[src/rtl/pin_entry_pkg.sv]
// pin_entry_pkg: key codes, FSM state type and PIN width shared by the PIN entry block
package pin_entry_pkg;
  localparam logic [3:0] KEY_CLEAR     = 4'hA;
  localparam logic [3:0] KEY_ENTER     = 4'hB;
  localparam logic [3:0] KEY_BACKSPACE = 4'hC;
  localparam int PIN_DIGITS = 4;
  typedef enum logic [1:0] {IDLE, COLLECT, FULL, SEND} state_e;
endpackage

[src/rtl/pin_entry_timeout_counter.sv]
// pin_entry_timeout_counter: idle-cycle counter that flags expiry at TIMEOUT_CYCLES-1
module pin_entry_timeout_counter #(
  parameter int TIMEOUT_CYCLES = 1000
) (
  input  logic clk,
  input  logic clear,
  input  logic enable,
  output logic expired
);
  localparam int W = $clog2(TIMEOUT_CYCLES);
  logic [W-1:0] cnt_q;
  // count while enabled; clear has priority and also serves as reset
  always_ff @(posedge clk)
    cnt_q <= clear ? '0 : enable ? cnt_q + 1'b1 : cnt_q;
  assign expired = enable && (cnt_q == W'(TIMEOUT_CYCLES - 1));
endmodule

[src/rtl/pin_entry_controller.sv]
// pin_entry_controller: keypad PIN collector with ready/valid hand-off; BACKSPACE enabled by PIN_ENTRY_BACKSPACE_EN
module pin_entry_controller
  import pin_entry_pkg::*;
#(
  parameter int TIMEOUT_CYCLES = 1000
) (
  input  logic        clk,
  input  logic        reset_n,
  input  logic        key_valid,
  input  logic [3:0]  key_code,
  output logic [15:0] pin_out,
  output logic        pin_valid,
  input  logic        pin_ready,
  output logic [2:0]  digit_count,
  output logic        key_error,
  output logic        entry_timeout
);
  state_e      state_q, state_d;
  logic [15:0] pin_q, pin_d;
  logic [2:0]  cnt_q, cnt_d;
  logic        valid_q, valid_d, err_q, err_d, tmo_q, tmo_d;
  logic        accept, expired, active;
  assign active = (state_q == COLLECT) || (state_q == FULL);
  pin_entry_timeout_counter #(.TIMEOUT_CYCLES(TIMEOUT_CYCLES)) u_tmo (
    .clk    (clk),
    .clear  (!reset_n || accept || !active),
    .enable (active),
    .expired(expired)
  );
  // key decode, hand-off and timeout; accepted keys beat a same-cycle expiry
  always_comb begin
    state_d = state_q;
    pin_d   = pin_q;
    cnt_d   = cnt_q;
    valid_d = valid_q;
    err_d   = 1'b0;
    tmo_d   = 1'b0;
    accept  = 1'b0;
    if (key_valid) begin
      if (key_code <= 4'd9 && (state_q == IDLE || state_q == COLLECT)) begin
        accept  = 1'b1;
        pin_d   = {pin_q[11:0], key_code};
        cnt_d   = cnt_q + 3'd1;
        state_d = (cnt_q == 3'(PIN_DIGITS - 1)) ? FULL : COLLECT;
      end else if (key_code == KEY_ENTER && state_q == FULL) begin
        accept  = 1'b1;
        state_d = SEND;
        valid_d = 1'b1;
      end else if (key_code == KEY_CLEAR && state_q != SEND) begin
        accept  = 1'b1;
        pin_d   = '0;
        cnt_d   = '0;
        state_d = IDLE;
      end
`ifdef PIN_ENTRY_BACKSPACE_EN
      else if (key_code == KEY_BACKSPACE && active) begin
        accept  = 1'b1;
        pin_d   = {4'h0, pin_q[15:4]};
        cnt_d   = cnt_q - 3'd1;
        state_d = (cnt_q == 3'd1) ? IDLE : COLLECT;
      end
`endif
      else err_d = 1'b1;
    end
    if (state_q == SEND && valid_q && pin_ready) begin
      state_d = IDLE;
      pin_d   = '0;
      cnt_d   = '0;
      valid_d = 1'b0;
    end
    if (expired && !accept) begin
      state_d = IDLE;
      pin_d   = '0;
      cnt_d   = '0;
      tmo_d   = 1'b1;
    end
  end
  // state and registered outputs
  always_ff @(posedge clk) begin
    if (!reset_n) begin
      state_q <= IDLE;
      pin_q   <= '0;
      cnt_q   <= '0;
      valid_q <= 1'b0;
      err_q   <= 1'b0;
      tmo_q   <= 1'b0;
    end else begin
      state_q <= state_d;
      pin_q   <= pin_d;
      cnt_q   <= cnt_d;
      valid_q <= valid_d;
      err_q   <= err_d;
      tmo_q   <= tmo_d;
    end
  end
  assign pin_out       = pin_q;
  assign pin_valid     = valid_q;
  assign digit_count   = cnt_q;
  assign key_error     = err_q;
  assign entry_timeout = tmo_q;
endmodule

[config.mk]
export PLATFORM = ihp-sg13g2
export DESIGN_NAME = pin_entry_controller
export DESIGN_NICKNAME = d
export VERILOG_FILES = /design/src/rtl/pin_entry_pkg.sv /design/src/rtl/pin_entry_timeout_counter.sv /design/src/rtl/pin_entry_controller.sv
export SDC_FILE = /design/constraint.sdc
export NUM_CORES = 1
export LEC_CHECK = 0
export ABC_AREA = 1
export BUFFER_PORTS_ARGS = -buffer_cell sg13g2_buf_4
export CORE_MARGIN = 30
export CORE_UTILIZATION = 40
export CTS_BUF_LIST = sg13g2_buf_4
export CTS_CLUSTER_SIZE = 8
export DETAILED_ROUTE_END_ITERATION = 12
export SYNTH_ARGS = -nofsm -noshare
export SYNTH_HDL_FRONTEND = slang
export SYNTH_SLANG_ARGS = --single-unit
export TNS_END_PERCENT = 5
[constraint.sdc]
create_clock -name clk -period 1.15 [get_ports clk]
set_input_delay 0.23 -clock clk [delete_from_list [all_inputs] [get_ports clk]]
set_output_delay 0.23 -clock clk [all_outputs]
set_load 0.02 [all_outputs]
==> results.md, run 1 <==
- Static Leak: 216 nW
- # port buffers: 29
- CP endpoint kind: flip-flop
- Metal4 Use GR: 0%
- Nets: roughly 280
- Post-DP HPWL: 4430 um
- Cell area after synthesis: 3000 um2
- Register area share after synthesis: 55.4%
- Tcrit/Tclk final: 91.7%
- Total GRT Usage: 3.73%
- CTS tree: done
- Reg2reg end: u_tmo.cnt_q[9]
- Num Clock Sinks: 34
- Global-route wire length before repair: 8830 um
- Metal2 WL: 3030 um
- HP Class: in -> reg
- Max-slew violations: 0
- Metal3 WL: 2440 um
- Critical Path Start Type: flip-flop
- Synth area leaders: dfrbpq_1, nor2_1, nand2_1, a22oi_1, inv_1
- WP data arrival: 1.16 ns
- Critical path required time: about 1.3 ns
- Critical R2R Launch: u_tmo.cnt_q[1]
- Worst hold endpoint: pin_valid
- Metal3 Track Usage GR: 5.88%
- RSZ-0062 raised after global routing: yes
- Pwr/cell area: about 600 nW/um2
- Worst vdd ir: 3100 uV
- Initial Util: 41.8%
- Hold-fix buffers at CTS: 0
- Crit-path max FO: 5
- Reg clk slew, reported paths: 0.04 ns
- Max incr delay on CP: 0.20 ns
- Worst-skew pair later-pin latency: 0.23 ns
- Via count: around 1,400
- Crit path kind: reg -> reg
- Layout cell share with drive strength beyond 1: 23.7%
- Largest net degree at the start of global routing: 9
- Initial antenna violation count: 0
- Total chip power: 2.39 mW
- Hold Path Depth: 3
- Crit path time final: 1.05 ns
- Number of H-tree levels: 3
- N_diodes: 0
- Die height: ~150 um
- Crit path cell chain: nand3_1, nor3_2, buf_2, nand3_1, nand2_1, nand2_1, nor2b_1
- Metal2 global-route usage: 9.42%
- Mapped Cells: 185
- GRT busiest layer: Metal2
- Die width: around 150 um
- Synthesized area per cell: ~16 um2
- Status: finished, final reports clean
- Synth Register Bits: 34
- Clock skew: 0.00597 ns
- Post-Layout Cell Count: 279
- Initial DRC Count: 63
- Routability cong.: 0.496
- Grt total ovfl: 0
- Die Area: around 22,000 um2
- Max-fanout violation count: 0
- Core ar.: 7190 um2
- # Taps: 0
- Number of global-route vias before repair: 1,459
- Routed length per instance: roughly 20 um
- Yosys warning count: 1
- Count of different cell masters after synthesis: 25
- Area growth syn-to-layout: 32.2%
- Total iterations of the first detailed-routing run: 4
- Worst Hold Launch: reset_n
- TNS Setup: 0 ns
- Number of fill cells: 429
- Slew margin rel.: 91.7%
- FF-to-FF path depth: 7
- Final Hold Fails: 0
- Row cnt: 22
- CTS root buffer: buf_4
- Num ports: 30
- CTS Buf Count: 9
- Routed length on Metal4: ~42 um
- Crit-path slowest cell: dfrbpq_2
- Slew at the pin with the worst max-slew slack: 0.208 ns
- Max Root-Sink Buffers: 2
- DRC: 0
- Detailed Route WL: approximately 5500 um
- Synth area leader: dfrbpq_1
- Fmax: 0.948 GHz
- Yosys top cell area share: 55.4%
- Maxcap violations: 0
- Vias/cell: 4.95
- Final setup viols: 0
- Placed insts: 260
- FF-to-FF setup slack: 0.1 ns
- Final ANT Viol Nets: 0
cell usage in the layout, fill, tap and decap left out:
master	instances
buf_4	41
tiehi	34
nor2_1	33
dfrbpq_1	31
nand2_1	27
inv_1	20
a22oi_1	16
buf_1	14
a21oi_1	8
nand3_1	8
nor2_2	7
nor2b_1	6
nor3_1	5
buf_2	5
xnor2_1	4
nand2_2	3
nor2b_2	3
dfrbpq_2	3
nand2b_1	2
nand4_1	2
buf_8	2
inv_2	1
o21ai_1	1
nor4_1	1
nor3_2	1
xor2_1	1
worst max-delay path by stage:
stage | startpoint | to | slack, ns | depth (start not counted)
3_3_place_gp | key_code[1] | pin_out[7] | -0.03 | 10
4_1_cts | state_q[1] | pin_out[7] | 0.03 | 9
5_1_grt | u_tmo.cnt_q[5] | pin_out[6] | -0.03 | 8
3_5_place_dp | key_code[3] | pin_out[7] | -0.03 | 10
2_1_floorplan | key_code[1] | pin_out[10] | 0.16 | 6
6_report | u_tmo.cnt_q[1] | u_tmo.cnt_q[9] | 0.1 | 7
sequential cells by signal, indices dropped and copies added, names as in the netlist:
| register | count |
|---|---|
| digit_count | 3 |
| entry_timeout | 1 |
| key_error | 1 |
| pin_out | 16 |
| pin_valid | 1 |
| state_q | 2 |
| u_tmo.cnt_q | 10 |
per-stage QoR:
stage	setup slack, ns	hold WS [ns]	utilization, %	cell area [um2]
6_report	0.0952	0.176	55.3	3970
5_1_grt	-0.0262	0.158	55.3	3970
4_1_cts	0.0325	0.167	54.7	3930
3_5_place_dp	-0.0285	0.297	52.4	3770
3_3_place_gp	-0.0303	0.285	52.4	3770
2_1_floorplan	0.160	0.270	-	3240
Yosys cell counts (all sizes together):
cell type,number
a21oi,8
a22oi,16
buf,7
dfrbpq,34
inv,15
nand2,30
nand2b,2
nand3,8
nand4,2
nor2,40
nor2b,9
nor3,6
nor4,1
o21ai,1
tiehi,1
xnor2,4
xor2,1
worst max-delay path: cells and delay by family, from the launching register on:
family / cells / cell delay (ns)
AND/OR/NAND/NOR: 6 / 0.62
buffers and inverters: 1 / 0.13
flip-flops: 1 / 0.20
logic make-up after synthesis:
logic type | count (synthesis) | synth area share [%]
AND/OR/NAND/NOR | 98 | 27.4
XOR/XNOR | 5 | 2.42
flip-flops | 34 | 55.4
buffers and inverters | 22 | 6.04
AO/OA/AOI/OAI | 25 | 8.50
other | 1 | 0.242
power by group:
group | switching [mW] | internal, mW | total [mW]
sequential | 0.0122 | 1.62 | 1.64
combinational | 0.0868 | 0.0744 | 0.161
clock | 0.291 | 0.302 | 0.594
total | 0.391 | 2.00 | 2.39
repair_timing:
| action | CTS | global route |
|---|---|---|
| setup buffers | 0 | 4 |
| gates resized for setup | 0 | 4 |
| setup endpoints to repair | 0 | 26 |
metal layers:
layer   part of all wire, %  vias to the layer above
Metal5                    0                        -
Metal4                 0.76                        0
Metal3                   44                        9
Metal2                   55                      590
Metal1                    -                      781
final cells by class:
class / instances / area, um2 / share of cell area [%]
clock inverters: 6 / 32.7 / 0.822
inverters: 15 / 83.5 / 2.10
repair buffers: 53 / 659 / 16.6
multi-input cells: 128 / 1150 / 28.9
tie cells: 34 / 247 / 6.21
flip-flops and latches: 34 / 1670 / 42.1
clock buffers: 9 / 131 / 3.29
Power figures use the tool's default switching activity.
==> run 2, diff against run 1 <==
- ABC_AREA: 1 -> default
==> results.md, run 2 <==
- Status: finished, final reports clean
- Cell area after synthesis: 2980 um2 (-0.97%)
- Initial Util: 41.6% (-0.17 points)
- Total GRT Usage: 3.72% (-0.0073 points)
- Global-route wire length before repair: 8910 um (+0.97%)
- Max-slew violations: 0 (unchanged)
- Post-synth top cells: dfrbpq_1, nand2_1, a21oi_1
- Final setup viols: 0 (unchanged)
- DRC: 0 (unchanged)
- Total chip power: 2.38 mW (-0.33%)
- Via count: 1,394 (+1.0%)
- Total iterations of the first detailed-routing run: 4 (unchanged)
- Commonest non-fill, non-tap cell in the layout: buf_4
- Count of different cell masters after synthesis: 28 (+12%)
- Crit path time final: 1.10 ns (+0.0425 ns)
- Routability cong.: 0.501 (+0.95%)
- Sequential Area: 1670 um2 (unchanged)
- Critical Path Start Type: flip-flop
- Number of fill cells: 403 (-6.1%)
- Register area share after synthesis: 56.0% (+0.53 points)
- Tcrit/Tclk final: 95.4% (+3.7 points)
- Static Leak: 213 nW (-1.5%)
- Max-fanout violation count: 0 (unchanged)
- Crit path cell chain: nand3b_1, or3_1, a21oi_2, buf_4, nand3_1, a21oi_1
- FF-to-FF setup slack: 0.05 ns (-0.04 ns)
- Post-DP HPWL: 4300 um (-2.8%)
- Num ports: 30 (unchanged)
- Detailed Route WL: 5550 um (+0.54%)
- HP Class: in -> reg
- Critical path required time: 1.25 ns (about the same)
- Setup crit start: state_q[0]
- CTS tree: done
- Number of H-tree levels: 3 (unchanged)
- Initial DRC Count: 78 (+24%)
- Area growth syn-to-layout: 36.6%
- Number of global-route vias before repair: 1,450 (-0.62%)
- Area of the multi-input gates: 1180 um2 (+2.4%)
- RSZ-0062 raised after global routing: yes
- Initial antenna violation count: 0 (unchanged)
- CTS root buffer: buf_4
- Grt total ovfl: 0 (unchanged)
- Final WS setup: 0.0527 ns (-0.0425 ns)
- Crit path kind: reg -> reg
- Die Area: 21,400 um2 (-0.57%)
- Synthesized area per cell: 17.3 um2 (+6.5%)
- Crit-path slowest cell: dfrbpq_2
- Worst vdd ir: 6770 uV (+120%)
- Post-layout util: 56.9% (+1.6 points)
- Metal3 Track Usage GR: 5.36% (-0.52 points)
- Largest net degree at the start of global routing: 9 (unchanged)
- Worst-skew pair later-pin latency: 0.22 ns (about the same)
- FF-to-FF path depth: 6 (-1)
- Die width: 146 um (-0.29%)
- Synth Flop Type: dfrbpq_1
- Max reg flops: 16 (unchanged)
- Vias/cell: 5.03 (+1.7%)
- Nets: 281 (-0.71%)
- CP endpoint kind: flip-flop
- Critical R2R Launch: state_q[0]
- Max incr delay on CP: 0.20 ns (about the same)
- Yosys top cell area share: 56.0% (+0.53 points)
- Slew margin rel.: 94.4% (+2.7 points)
- Final ANT Viol Nets: 0 (unchanged)
- Maxcap violations: 0 (unchanged)
- Reg2reg end: pin_out[4]
- N_diodes: 0 (unchanged)
- CTS Buf Count: 9 (unchanged)
- Final Hold Fails: 0 (unchanged)
- # port buffers: 29 (unchanged)
- Pwr/cell area: 586 nW/um2 (-2.6%)
- Die height: 146 um (-0.29%)
- Fmax: 0.911 GHz (-3.9%)
- Worst Setup EP: pin_out[4]
- Crit-path max FO: 6 (+1)
- Clock skew: 0.00249 ns (-0.00348 ns)
- Metal4 Use GR: 0% (unchanged)
- Reg clk slew, reported paths: 0.04 ns (about the same)
- Routed length per instance: 20.0 um (+1.3%)
- Hold-fix buffers at CTS: 0 (unchanged)
- DP Worst Slack: -0.0637 ns (-0.0352 ns)
- # Taps: 0 (unchanged)
- GRT busiest layer: Metal2
- Max Root-Sink Buffers: 2 (unchanged)
- Commonest non-fill, non-tap cells in the layout: buf_4, tiehi, dfrbpq_1
- Row cnt: 22 (unchanged)
- Layout cell share with drive strength beyond 1: 22.0% (-1.6 points)
- Synth area leaders: dfrbpq_1, a21oi_1, nand2_1, nand3_1, nor2_1
- Num Clock Sinks: 34 (unchanged)
- Synth Register Bits: 34 (unchanged)
- Most instantiated library cell after synthesis: dfrbpq_1
- Synth area leader: dfrbpq_1
- Core ar.: 7150 um2 (-0.56%)
- Mapped Cells: 172 (-7.0%)
- WP data arrival: 1.20 ns (+0.04 ns)
- Yosys warning count: 1 (unchanged)
- Metal2 global-route usage: 10.1% (+0.63 points)
- Worst hold slack: 0.175 ns (-0.00184 ns)
- Slew at the pin with the worst max-slew slack: 0.141 ns (-0.0679 ns)
## run 2: cells by family after synthesis
family | count (synthesis) | synth area share [%]
buf+inv | 14 | 4.88
xor+xnor | 10 | 4.88
simple gates | 79 | 22.7
other cells | 1 | 0.244
compound gates | 34 | 11.3
flops | 34 | 56.0
## run 2: how the worst min path moves through the flow
stage | startpoint | end | slack (ns) | cells after the start
after floorplan | u_tmo.cnt_q[0] | u_tmo.cnt_q[0] | 0.27 | 1
after global placement | u_tmo.cnt_q[0] | u_tmo.cnt_q[0] | 0.28 | 1
after detailed placement | u_tmo.cnt_q[0] | u_tmo.cnt_q[0] | 0.29 | 1
after CTS | reset_n | entry_timeout | 0.17 | 2
after global routing | reset_n | entry_timeout | 0.15 | 2
final | reset_n | entry_timeout | 0.17 | 2
## run 2: critical path: cells and delay by family (launching register included)
family	cells	cell delay (ns)
AOI/OAI and AO/OA	2	0.21
buffers and inverters	1	0.15
DFF	1	0.20
and+or+nand+nor	3	0.40
## run 2: cell type report
type	count	share of cell area, %
repair buffers	65	19.0
clock buffers	9	3.21
multi-input cells	123	29.0
inverters	6	0.804
clock inverters	6	0.804
flip-flops and latches	34	41.1
tie cells	34	6.07
## run 2: stage by stage
stage / TNS [ns] / instance area, um2 / cells
2_1_floorplan: 0 / 3220 / 205
3_3_place_gp: -0.375 / 3790 / 254
3_5_place_dp: -1.03 / 3790 / 254
4_1_cts: 0 / 3950 / 269
5_1_grt: -0.164 / 4060 / 277
6_report: 0 / 4060 / 277
## run 2: routing by layer
metal	routed length, um	vias up
Metal4	13	0
Metal5	0	-
Metal1	-	787
Metal3	2140	8
Metal2	3390	599
## run 2: power by group
group | internal, mW | switching [mW]
combinational | 0.0754 | 0.0896
clock | 0.302 | 0.284
sequential | 1.62 | 0.0107
total | 2.00 | 0.384
## run 2: repair_timing
item	4_1_cts	5_1_grt
gates resized for setup	0	10
setup buffers	0	8
endpoints found under the setup margin	0	26
